<file path="src/rtl/muldiv_seq.sv">
// Sequential multiply/divide unit: radix-2 shift-add multiply and restoring divide,
// one iteration per clock, with signed/unsigned variants and a divide-by-zero flag.
module muldiv_seq #(
  parameter int WIDTH = 32
) (
  input  logic             clk,
  input  logic             reset_n,
  input  logic             start,
  input  logic [1:0]       op,
  input  logic [WIDTH-1:0] a,
  input  logic [WIDTH-1:0] b,
  output logic             busy,
  output logic             ready,
  output logic [WIDTH-1:0] hi,
  output logic [WIDTH-1:0] lo,
  output logic             div_zero
);

  localparam int CW = (WIDTH > 1) ? $clog2(WIDTH) : 1;
  localparam logic [CW-1:0] LAST = CW'(WIDTH - 1);

  typedef enum logic [2:0] {IDLE, PREP, CALC, FIX, DONE} state_t;

  state_t          state;
  logic [CW-1:0]   cnt;
  logic            dz_pend;

  logic [1:0]       op_r;
  logic [WIDTH-1:0] a_r, b_r;
  logic [WIDTH-1:0] mag_a, mag_b;
  logic [WIDTH-1:0] p_hi, p_lo;
  logic             neg_q, neg_r;

  function automatic logic [WIDTH-1:0] abs_val(input logic signed [WIDTH-1:0] v,
                                               input logic is_signed);
    return (is_signed && v[WIDTH-1]) ? -v : v;
  endfunction

  function automatic logic [WIDTH-1:0] sign_fix(input logic [WIDTH-1:0] v, input logic neg);
    return neg ? -v : v;
  endfunction

  function automatic logic [2*WIDTH-1:0] sign_fix2(input logic [2*WIDTH-1:0] v,
                                                   input logic neg);
    return neg ? -v : v;
  endfunction

  logic               accept;
  logic               is_div, is_signed, a_neg, b_neg;
  logic [WIDTH:0]     mul_sum;
  logic [WIDTH:0]     div_shift;
  logic               div_fit;
  logic [WIDTH-1:0]   div_rem;
  logic [2*WIDTH-1:0] prod_fix;

  assign accept    = start && (state == IDLE || state == DONE);
  assign is_div    = op_r[1];
  assign is_signed = ~op_r[0];
  assign a_neg     = is_signed & a_r[WIDTH-1];
  assign b_neg     = is_signed & b_r[WIDTH-1];

  // Multiply keeps the multiplier in p_lo and shifts the partial product down through it.
  assign mul_sum   = {1'b0, p_hi} + {1'b0, (p_lo[0] ? mag_a : '0)};

  // Divide shifts the dividend out of p_lo into the remainder; quotient bits fill p_lo.
  assign div_shift = {p_hi, p_lo[WIDTH-1]};
  assign div_fit   = div_shift >= {1'b0, mag_b};
  assign div_rem   = div_fit ? (div_shift[WIDTH-1:0] - mag_b) : div_shift[WIDTH-1:0];

  assign prod_fix  = sign_fix2({p_hi, p_lo}, neg_q);

  // Operand capture and iteration datapath
  always_ff @(posedge clk) begin
    if (accept) begin
      op_r <= op;
      a_r  <= a;
      b_r  <= b;
    end else if (state == PREP) begin
      mag_a <= abs_val(a_r, is_signed);
      mag_b <= abs_val(b_r, is_signed);
      neg_q <= a_neg ^ b_neg;
      neg_r <= a_neg;
      p_hi  <= '0;
      p_lo  <= is_div ? abs_val(a_r, is_signed) : abs_val(b_r, is_signed);
    end else if (state == CALC) begin
      if (is_div) begin
        p_hi <= div_rem;
        p_lo <= {p_lo[WIDTH-2:0], div_fit};
      end else begin
        p_hi <= mul_sum[WIDTH:1];
        p_lo <= {mul_sum[0], p_lo[WIDTH-1:1]};
      end
    end
  end

  // Control FSM with registered outputs
  always_ff @(posedge clk or negedge reset_n) begin
    if (!reset_n) begin
      state    <= IDLE;
      busy     <= 1'b0;
      ready    <= 1'b0;
      div_zero <= 1'b0;
      hi       <= '0;
      lo       <= '0;
      cnt      <= '0;
      dz_pend  <= 1'b0;
    end else begin
      ready <= 1'b0;
      case (state)
        IDLE, DONE: begin
          if (start) begin
            state <= PREP;
            busy  <= 1'b1;
          end else begin
            state <= IDLE;
            busy  <= 1'b0;
          end
        end
        PREP: begin
          // A zero divisor holds PREP for a second cycle so ready lands two edges after start.
          if (is_div && b_r == '0) begin
            div_zero <= 1'b1;
            if (dz_pend) begin
              dz_pend <= 1'b0;
              state   <= DONE;
              ready   <= 1'b1;
            end else begin
              dz_pend <= 1'b1;
            end
          end else begin
            div_zero <= 1'b0;
            cnt      <= '0;
            state    <= CALC;
          end
        end
        CALC: begin
          cnt <= cnt + 1'b1;
          if (cnt == LAST) state <= FIX;
        end
        FIX: begin
          hi    <= is_div ? sign_fix(p_hi, neg_r) : prod_fix[2*WIDTH-1:WIDTH];
          lo    <= is_div ? sign_fix(p_lo, neg_q) : prod_fix[WIDTH-1:0];
          state <= DONE;
          ready <= 1'b1;
        end
        default: begin
          state <= IDLE;
          busy  <= 1'b0;
        end
      endcase
    end
  end

endmodule
</file>
<file path="config.mk">
export PLATFORM = ihp-sg13g2
export DESIGN_NAME = muldiv_seq
export DESIGN_NICKNAME = d
export VERILOG_FILES = /design/src/rtl/muldiv_seq.sv
export SDC_FILE = /design/constraint.sdc
export NUM_CORES = 1
export LEC_CHECK = 0
export BUFFER_PORTS_ARGS = -buffer_cell sg13g2_buf_2
export CAP_MARGIN = 20
export CORE_UTILIZATION = 30
export DETAILED_ROUTE_END_ITERATION = 16
export PLACE_DENSITY = 0.55
export SLEW_MARGIN = 20
export SYNTH_ARGS = -nofsm -noshare
export SYNTH_HDL_FRONTEND = slang
export SYNTH_SLANG_ARGS = --single-unit
</file>
<file path="constraint.sdc">
create_clock -name clk -period 5.9 [get_ports clk]
set_input_delay 0.295 -clock clk [delete_from_list [all_inputs] [get_ports clk]]
set_output_delay 0.295 -clock clk [all_outputs]
set_load 0.02 [all_outputs]
</file>
* Yosys cells after proc, flatten, opt, wreduce, memory -nomap -nowiden
Cells that the tools add are included.
** Word-level totals
- Logic and storage cells :: 83
- Bits of input ports :: 69
- Flip-flop bits (word level) :: 272
- Output and inout bits :: 67
** Cells by class
- Multiplexer cells :: 29
- Order comparisons :: 1
- Equality and inequality tests :: 8
- Bitwise operators :: 5
- Reductions and logical operators :: 15
- $add $sub $neg :: 8
** Operators by type and width (number)
- $mux 32 :: 14
- $neg 32->32 :: 4
- $mux 64 :: 1
- $neg 64->64 :: 1
- $add 32x32->33 :: 1
- $ge 33x32->1 :: 1
- $logic_not 32->1 :: 1
- $sub 32x32->32 :: 1
- $pmux 3 s4 :: 1
- $pmux 5 s2 :: 1
- $reduce_and 2->1 :: 5
- $mux 3 :: 3
- $eq 3x2->1 const B :: 2
- $mux 1 :: 6
- $add 5x1->5 const B :: 1
- $eq 5x5->1 const B :: 1
- $mux 5 :: 1
- $logic_and 1x1->1 :: 4
- $pmux 1 s2 :: 2
- $eq 3x1->1 const B :: 1
- $eq 3x3->1 const B :: 1
- $logic_not 3->1 :: 1
- $ne 3x3->1 const B :: 1
- $reduce_or 3->1 :: 1
- 8 further kinds :: 10

* Logic depth before layout (Yosys ltp)
Gate-level depths: netlist of the first run.
- Word-level depth :: 5
- Gate-level depth with buffers :: 22
- Mapped depth without buffers :: 14

* Least setup slack after synthesis of the first run
No wires, ideal clock.
- Path kind :: register -> register
- Start :: register p_lo[1]
- End :: register hi[16]
- Required time :: 5.774 ns
- Arrival :: 2.505 ns
- Period minus slack after synthesis :: 2.632 ns
- Slack :: 3.268 ns
- Library setup time :: 0.126 ns
- Path buffers :: 8
- Stages on the path, launching flop included :: 22
- Cells stage by stage :: dfrbpq_1 -> buf_2 -> or3_1 -> buf_1 -> nor4_2 -> nand4_1 -> buf_2 -> or4_1 -> buf_1 -> or3_1 -> buf_2 -> or3_1 -> or2_1 -> buf_2 -> o21ai_1 -> buf_2 -> and2_1 -> buf_2 -> nand4_1 -> o21ai_1 -> xor2_1 -> o21ai_1
** Between the ends
- Longest elaborated chain between the ends :: 3
** RTL lines
- start, declared :: RTL line 31 : logic [WIDTH-1:0] p_hi, p_lo;
- start signal, assigned :: RTL line 84 : p_lo <= is_div ? abs_val(a_r, is_signed) : abs_val(b_r, is_signed);
- start signal, assigned :: RTL line 88 : p_lo <= {p_lo[WIDTH-2:0], div_fit};
- start signal, assigned :: RTL line 91 : p_lo <= {mul_sum[0], p_lo[WIDTH-1:1]};
- $neg 64->64 :: RTL line 45 : return neg ? -v : v;
- $mux 64 :: RTL line 45
- $mux 32 :: RTL line 141 : hi <= is_div ? sign_fix(p_hi, neg_r) : prod_fix[2*WIDTH-1:WIDTH];
- end signal, assigned :: RTL line 141
- end, declared :: RTL line 14 : output logic [WIDTH-1:0] hi,
No other way between the ends.
A chain may end at the register's enable or synchronous reset.

* Worst setup path after layout of the first run
Same ends and word-level chain as after synthesis.

==> out/results.tsv, run 1 <==
metric	value	unit
status	finished clean	
clock network fraction of design power	18.3	%
clk slew on worst S/H paths	0.02	ns
ratio of cells with drive above 1 in the final layout	7.48	%
Critical Path AT	3.39	ns
die width	368	um
Tmin final	3.23	ns
period utilisation layout	54.8	%
Setup TNS	0	ns
Via Count	15974	
final std cells w/o fill	2592	
Starting Density	30.4	%
number of synthesized register bits	272	
hold_buf cts	0	
TritonRoute pass-1 iters	4	
vias in the first global route	16034	
number of max-cap violations	0	
PwrDens	269	nW/um^2
Setup Fix Bufs, Post-CTS	0	
yosys warns	1	
Final HPWL DP	64.7	mm
Routed WL	78.9	mm
logic gate share of total power	39.4	%
Crit Path Class	reg2reg	
routed len/inst	30.4	um
crit-path max FO	7	
chip height	368	um
full die area	135000	um^2
clk root buf	buf_16	
clock skew	0.0125	ns
Rel. slew slack	80.2	%
Nets	2657	
Worst-Skew Late Latency	0.28	ns
grt ovf	0	
Psw	3.61	mW
row count	87	
FILL cells	7199	
CP Launch Type	register	
initial DRC count	787	
max-fanout violation count	0	
core area	109000	um^2
Hold Path Class	in2reg	
placed cell count	2543	
drt drc	0	
endpoints failing setup	0	
Flop pwr share	42.4	%
Syn Inst Count	2320	
Synth Cell Area	33200	um^2
ANT cells	0	
worst path cell trace	or3_1 > nor4_2 > nand4_1 > or4_1 > or3_1 > or3_1 > or2_1 > o21ai_1 > and2_1 > nand4_1 > o21ai_1 > xor2_1 > o21ai_1	
PortBufs	135	
Seq/Total Area, Yosys	40.2	%
Well Taps	0	
cell internal pwr	6.39	mW
Worst-Margin Slew	0.497	ns
CTS tree	built	
worst endpoint required time	6.06	ns
Max Slew Vio Count	0	
buffer depth of the longest clock path	3	
Fmax	0.309	GHz
most common cell after layout, fill and taps aside	o21ai_1	
Fin. Hold Viols	0	
sw frac	36.1	%
Max IR drop VDD	0.00719	V
Unique masters post-synth	35	
cells resized by post-CTS repair	0	
first-pass GRT wire length	117	mm
leak pwr	4670	nW
I/O pins	136	
largest net degree at the start of global routing	9	
CP max stage delay	0.43	ns
RSZ-0062 raised after global routing	false	
Antenna Nets Post-Route	0	
Tot Pwr	10.0	mW
CTS Buf Count	43	
utilization after layout	34.0	%
register area	13300	um^2
Worst path slowest cell	o21ai_1	
multi-input gate area in the final layout	17300	um^2
initial antenna violation count	0	
Avg Inst Size Synth	14.3	um^2
average vias per placed instance	6.16	
Final GP Congestion	0.507	
area delta synth->final	12.0	%
CTS H-tree depth	3	
Critical Path End Type	register	
most frequent cells in the layout	o21ai_1 (340), nand2_1 (307), dfrbpq_1 (272)	
gr usage total	7.46	%
Sink Count	272	
power groups by stage:
| stage | clock (mW) | combinational, mW | sequential, mW |
|---|---|---|---|
| 2_1_floorplan | 0 | 3.09 | 3.89 |
| 3_3_place_gp | 0 | 3.90 | 4.25 |
| 3_5_place_dp | 0 | 3.94 | 4.28 |
| 4_1_cts | 1.85 | 3.95 | 4.26 |
| 5_1_grt | 1.91 | 4.39 | 4.35 |
| 6_report | 1.83 | 3.94 | 4.24 |
cell usage after synthesis, drive strengths merged:
cell    instances  area [um^2]
o21ai         340         3080
nand2         307         2230
buf           291         2210
dfrbpq        272        13300
a21oi         160         1460
xnor2         153         2220
nor2          136          991
mux2           93         1690
xor2           78         1130
inv            64          348
nor2b          59          539
a22oi          53          575
nor3           44          414
nand3          41          372
nand2b         40          363
and2           38          345
a21o           29          368
or2            25          227
nor4           21          272
a221oi         19          276
nand4          18          196
or3            12          152
and3           10          127
or4             8          116
nand3b          7         88.9
mux4            1         38.1
tiehi           1         7.26
final timing paths:
check                      startpoint  endpoint  slack [ns]  cells past startpoint
setup reg to reg              p_lo[1]    hi[16]        2.67                     13
hold reg to reg                 lo[0]     lo[0]        0.28                      2
max in group asynchronous     reset_n    hi[11]        4.50                      6
min in group asynchronous     reset_n     lo[9]        0.27                      1
setup / recovery              p_lo[1]    hi[16]        2.67                     13
hold / removal                  b[17]   b_r[17]        0.18                      3
metrics by stage:
stage | hold WS [ns] | instance area, um^2 | setup WS, ns
after floorplan | 0.263 | 34600 | 3.27
after global placement | 0.272 | 34900 | 2.71
after detailed placement | 0.275 | 34900 | 2.65
after CTS | 0.124 | 37200 | 2.64
after global routing | 0.136 | 37200 | 2.35
final | 0.181 | 37200 | 2.67
critical path: cells and delay by family (launching register included):
kind / cells / cell delay, ns
AO/OA/AOI/OAI: 3 / 0.66
flip-flops: 1 / 0.22
AND/OR/NAND/NOR: 9 / 2.10
XOR/XNOR: 1 / 0.14
sequential cells by signal, indices dropped and copies added, names as in the netlist, 3 cells and up:
register	flops
p_lo	32
b_r	32
hi	32
mag_a	32
state	3
cnt	5
p_hi	32
mag_b	32
lo	32
a_r	32
logic make-up (layout without fill, tap and decap cells):
family,after synthesis,after routing,share of synthesized area (%)
and+or+nand+nor,766,766,19.4
AOI/OAI and AO/OA,601,601,17.4
buffers and inverters,355,432,7.71
DFF,272,272,40.2
xor gates and xnor gates,231,231,10.1
muxes,94,94,5.20
other,1,196,0.0219
area by class of cell:
type	count	area share, %
Clock buffer	49	5.98
Tie cell	196	3.83
Timing Repair Buffer	319	6.89
Sequential cell	272	35.9
Multi-Input combinational cell	1692	46.5
Inverter	64	0.938
metal layers:
layer | vias up | global-route usage [%] | wire (um)
Metal3 | 378 | 13.0 | 38100
Metal1 | 8290 | - | -
Metal4 | 6 | 0.143 | 2340
Metal2 | 7300 | 16.9 | 38400
Metal5 | - | 0.0251 | 100
(Power assumes the default switching activity.)
==> run 2: changes to the inputs <==
ABC_AREA = 1   (was not set)
PLACE_DENSITY = 0.57   (was 0.55)
clock period = 2.87 ns   (was 5.9 ns; I/O delays follow)
==> run 2 against run 1 <==
  * The flow now finishes with violations (negative setup slack)
  * Sequential power increased by 100%
  * Worst setup slack got worse by 3.5 ns
  * Worst hold slack got worse by 0.12 ns
  * Sequential cell count unchanged
  * Die area decreased by 1.4%
  * Non-clock buffer count increased by 750
  * Register-to-register slack got worse by 3.5 ns
  * Wire length increased by 10%
  * Global-route usage increased by 0.98 points
  * Via count increased by 17%
  * Clock-buffer cell count unchanged
  * Synthesized cell count decreased by 0.30%
  * Largest cell class unchanged
  * Largest power group is now combinational cells
  * Highest routed layer unchanged
==> out/results.tsv, run 2 <==
metric	value	unit
status	finished, violations left	
failing checks	negative setup slack	
Nets	3529	
first-pass GRT wire length	130	mm
Starting Density	30.5	%
Metal2 Wirelength	41.9	mm
WL Metal3	40.9	mm
cell internal pwr	15.4	mW
Well Taps	0	
grt ovf	0	
GR Metal4 Demand/Resource	0.673	%
Max Slew Vio Count	0	
post-synth top area share	40.8	%
Primary FF master, synth	dfrbpq_1	
WL Metal4	4.20	mm
Crit Path Class	reg2reg	
most common cell after layout, fill and taps aside	buf_1	
logic gate share of total power	49.9	%
CP bufs+invs	7	
Critical Path AT	3.83	ns
Max IR drop VDD	0.0247	V
Antenna Nets Post-Route	0	
clock network fraction of design power	15.2	%
gr usage total	8.44	%
vias in the first global route	18812	
TritonRoute pass-1 iters	5	
Worst-Margin Slew	0.667	ns
register area	13300	um^2
drt drc	0	
routed len/inst	25.1	um
Fmax	0.272	GHz
Synth Cell Area	32700	um^2
initial antenna violation count	0	
Seq/Total Area, Yosys	40.8	%
Syn Inst Count	2313	
crit-path max FO	5	
Metal3 Resource Use GR	14.6	%
Final Cell Area	43400	um^2
CTS H-tree depth	3	
Sink Count	272	
RSZ-0062 raised after global routing	true	
Rel. slew slack	73.4	%
Final GP Congestion	0.497	
buffer depth of the longest clock path	3	
Synth area leader	dfrbpq_1	
top post-synthesis cells by count	nand2_1 (314), nor2_1 (284), a21oi_1 (281)	
GRT Metal2 Usage	18.9	%
I/O pins	136	
core area	107000	um^2
average vias per placed instance	5.39	
Worst-Skew Late Latency	0.29	ns
Routed WL	87.0	mm
worst endpoint required time	3.02	ns
period utilisation layout	128	%
ANT cells	0	
max-fanout violation count	0	
Unique masters post-synth	40	
Tot Pwr	24.8	mW
Critical Path End Type	register	
row count	86	
area delta synth->final	33.0	%
CP Launch Type	register	
CTS tree	built	
Psw	9.38	mW
clock skew	0.0190	ns
multi-input gate area in the final layout	15900	um^2
most frequent cells in the layout	buf_1 (830), dfrbpq_1 (267), nor2_1 (263)	
synth top area cells	dfrbpq_1 (41%), a21oi_1 (7.8%), nand2_1 (7.0%)	
Flop pwr share	34.9	%
largest net degree at the start of global routing	9	
CTS Buf Count	43	
Hold Path Class	in2reg	
Final HPWL DP	63.5	mm
CP max stage delay	0.19	ns
number of max-cap violations	0	
global route hottest layer	Metal2	
clk root buf	buf_16	
Fin. Hold Viols	0	
CP dominant cell by count	nand2_2	
Avg Inst Size Synth	14.1	um^2
die width	365	um
number of synthesized register bits	272	
FILL cells	6773	
yosys warns	1	
endpoints failing setup	90	
Via Count	18679	
chip height	365	um
dpl cell area	36500	um^2
sw frac	37.9	%
count leader, synth	nand2_1	
initial DRC count	1026	
leak pwr	4220	nW
Worst path slowest cell	dfrbpq_2	
full die area	133000	um^2
PnR worst setup slack	-0.801	ns
clk slew on worst S/H paths	0.03	ns
Crit path max-delay family	simple AND/OR/NAND/NOR gates	
ratio of cells with drive above 1 in the final layout	15.0	%
PortBufs	135	
PwrDens	570	nW/um^2
Tmin final	3.67	ns
[run 2: kinds of logic (layout without fill, tap and decap cells)]
group | Yosys count | count (layout) | share of synthesized area, %
DFF | 272 | 272 | 40.8
AOI/OAI and AO/OA | 543 | 543 | 15.6
other | 1 | 196 | 0.0222
muxes | 31 | 31 | 1.72
buffers and inverters | 394 | 1350 | 12.0
and+or+nand+nor | 916 | 916 | 22.9
xor gates and xnor gates | 156 | 156 | 6.93
[run 2: power groups by stage]
stage          logic (mW)  clock network [mW]  registers (mW)
2_1_floorplan        7.46                   0            8.41
3_3_place_gp         10.2                   0            8.66
3_5_place_dp         10.3                   0            8.67
4_1_cts              11.5                3.79            8.64
5_1_grt              13.7                3.92            8.80
6_report             12.4                3.76            8.64
[run 2: repair_timing]
| item | 4_1_cts | 5_1_grt |
|---|---|---|
| setup buffers | 441 | 127 |
| endpoints found under the hold margin | 34 | 2 |
| endpoints found under the setup margin | 86 | 110 |
| hold buffers | 34 | 2 |
| pin swaps | 23 | 78 |
| resized for setup | 69 | 139 |
[run 2: cell type report]
class	count	area share [%]
multi-input cells	1646	36.6
repair buffers	1069	20.9
flip-flops and latches	272	30.7
inverters	232	3.44
clock buffers	49	5.12
tie cells	196	3.27
[run 2: tightest hold or removal path, delay by kind of cell]
| family | cells | cell delay (ns) |
|---|---|---|
| buffers and inverters | 1 | 0.06 |
| AO/OA/AOI/OAI | 1 | 0.03 |
| AND/OR/NAND/NOR | 1 | 0.06 |
[run 2: metrics by stage]
| step | setup WS, ns | cells | utilization (%) | hold WS [ns] | setup TNS [ns] |
|---|---|---|---|---|---|
| finish | -0.801 | 3464 | 40.6 | 0.0574 | -44.53 |
| global route | -1.09 | 3464 | 40.6 | 0.00555 | -70.95 |
| CTS | -0.430 | 3463 | 40.0 | 0.000147 | -22.26 |
| detailed placement | -0.471 | 2950 | 34.1 | 0.284 | -23.32 |
| global placement | -0.410 | 2950 | 34.1 | 0.284 | -20.13 |
| floorplan | -0.151 | 2508 | - | 0.241 | -0.902 |
[run 2: path summary, 6_finish.rpt]
path	startpoint	to	slack (ns)	depth (start not counted)
max in group asynchronous	reset_n	lo[26]	2.00	4
worst min register to register	hi[0]	hi[0]	0.29	2
worst max-delay path	p_lo[0]	hi[23]	-0.80	37
min in group asynchronous	reset_n	hi[17]	0.10	1
worst max register to register	p_lo[0]	hi[23]	-0.80	37
worst min-delay path	b[12]	b_r[12]	0.06	3
[run 2: metal layers]
layer	share of wire (%)	vias up
Metal1	-	9823
Metal2	48	8282
Metal3	47	572
Metal4	4.8	2
Metal5	0.0011	-
==> run 3: changes to the inputs <==
clock period = 3.3 ns   (was 2.87 ns; I/O delays follow)
==> run 3 against run 2 <==
  * The flow still finishes with violations (negative setup slack)
  * Critical endpoint is now lo[10]
  * Utilization shrank 3.4 points
  * Final area shrank 8.5%
  * Die area is the same
  * Sequential cell count is the same
==> out/results.tsv, run 3 (synthesized netlist as in run 2, its figures left out) <==
metric	value	unit
Final GP Congestion	0.501	
Antenna Nets Post-Route	0	
most frequent cells in the layout	buf_1 (483), nor2_1 (270), dfrbpq_1 (266)	
placed cell count	2752	
Worst path slowest cell	dfrbpq_2	
largest net degree at the start of global routing	9	
worst endpoint required time	3.45	ns
FF-to-FF Start	p_lo[0]	
ANT cells	0	
max-fanout violation count	0	
r2r setup slk	-0.45	ns
Fin. Hold Viols	0	
CTS H-tree depth	3	
average vias per placed instance	5.49	
clk slew on worst S/H paths	0.03	ns
most common cell after layout, fill and taps aside	buf_1	
leak pwr	4390	nW
clk root buf	buf_16	
CP dominant cell by count	buf_1	
I/O pins	136	
Via Count	16747	
Rel. slew slack	81.1	%
Final Cell Area	39700	um^2
chip height	365	um
FILL cells	7036	
Worst-Skew Late Latency	0.28	ns
drt drc	0	
RSZ-0062 raised after global routing	true	
Critical Path End Type	register	
hold_buf cts	0	
number of max-cap violations	0	
first-pass GRT wire length	116	mm
initial DRC count	771	
multi-input gate area in the final layout	15800	um^2
register area	13300	um^2
period utilisation layout	114	%
die width	365	um
vias in the first global route	16728	
PnR worst setup slack	-0.452	ns
buffer depth of the longest clock path	3	
worst hold stages	3	
hold_sp	a[30]	
gr usage total	7.60	%
Nets	3114	
worst slack, placed	-0.124	ns
Hold Path Class	in2reg	
utilization after layout	37.1	%
core area	107000	um^2
Hold Path End	a_r[30]	
final std cells w/o fill	3049	
Max Slew Vio Count	0	
initial antenna violation count	0	
Worst-Margin Slew	0.475	ns
clock skew	0.00956	ns
Routed WL	79.1	mm
ratio of cells with drive above 1 in the final layout	15.0	%
status	finished, violations left	
worst r2r path cells	48	
full die area	133000	um^2
CP Launch Type	register	
CTS tree	built	
Critical Path AT	3.91	ns
Final HPWL DP	62.1	mm
routed len/inst	26.0	um
PwrDens	500	nW/um^2
row count	86	
PortBufs	135	
dpl cell area	34900	um^2
Well Taps	0	
Tmin final	3.75	ns
Flop pwr share	38.0	%
endpoints failing setup	38	
Crit Path Class	reg2reg	
Psw	7.42	mW
CP max stage delay	0.19	ns
CTS Buf Count	43	
Starting Density	30.5	%
crit-path max FO	2	
failing checks	negative setup slack	
r2r endpoint	lo[10]	
clock network fraction of design power	16.3	%
grt ovf	0	
TritonRoute pass-1 iters	5	
Fmax	0.267	GHz
Max IR drop VDD	0.0105	V
cell internal pwr	12.4	mW
area delta synth->final	21.7	%
logic gate share of total power	45.7	%
sw frac	37.4	%
Sink Count	272	
[run 3: layout make-up]
class	count	area share (%)
multi-input cells	1646	39.7
tie cells	196	3.58
flip-flops and latches	272	33.5
clock buffers	49	5.59
repair buffers	654	13.8
inverters	232	3.75
[run 3: per-layer routing]
metal | vias up | wire length (um) | GRT usage (%)
Metal5 | - | 35 | 0
Metal4 | 4 | 2650 | 0.171
Metal3 | 395 | 38900 | 13.9
Metal2 | 7343 | 37500 | 16.5
Metal1 | 9005 | - | -
[run 3: stage by stage]
stage / power, mW / TNS, ns / hold slack [ns]
finish: 19.9 / -4.03 / 0.0683
global route: 21.3 / -27.30 / 0.00612
CTS: 19.3 / -0.342 / 0.0115
detailed placement: 15.9 / -1.28 / 0.289
global placement: 15.9 / -0.0456 / 0.280
floorplan: 13.8 / 0 / 0.262
[run 3: worst max-delay path by stage]
stage            start       end  slack [ns]  cells after the start
2_1_floorplan  p_lo[0]    hi[19]        0.27                     36
3_3_place_gp   p_lo[0]  p_hi[30]       -0.03                     40
3_5_place_dp   p_lo[0]  p_hi[30]       -0.12                     40
4_1_cts        p_lo[0]    hi[23]       -0.06                     36
5_1_grt        p_lo[0]    lo[10]       -0.73                     48
6_report       p_lo[0]    lo[10]       -0.45                     48
[run 3: power by group through the flow]
stage               Clock [mW]  Sequential [mW]  Combinational, mW
floorplan                    0             7.31               6.47
global placement             0             7.58               8.29
detailed placement           0             7.60               8.31
CTS                       3.27             7.58               8.44
global route              3.40             7.73               10.1
finish                    3.23             7.56               9.07
[run 3: what timing repair did]
item	CTS	global route
setup buffers	180	101
resized for setup	13	140
pin swaps	12	49
setup endpoints to repair	34	104
[run 3: critical path, delay by kind of cell (launching register included)]
family,cells,cell delay (ns)
simple gates,6,0.59
xor+xnor,1,0.11
buf+inv,40,2.63
flops,1,0.19
compound gates,1,0.07
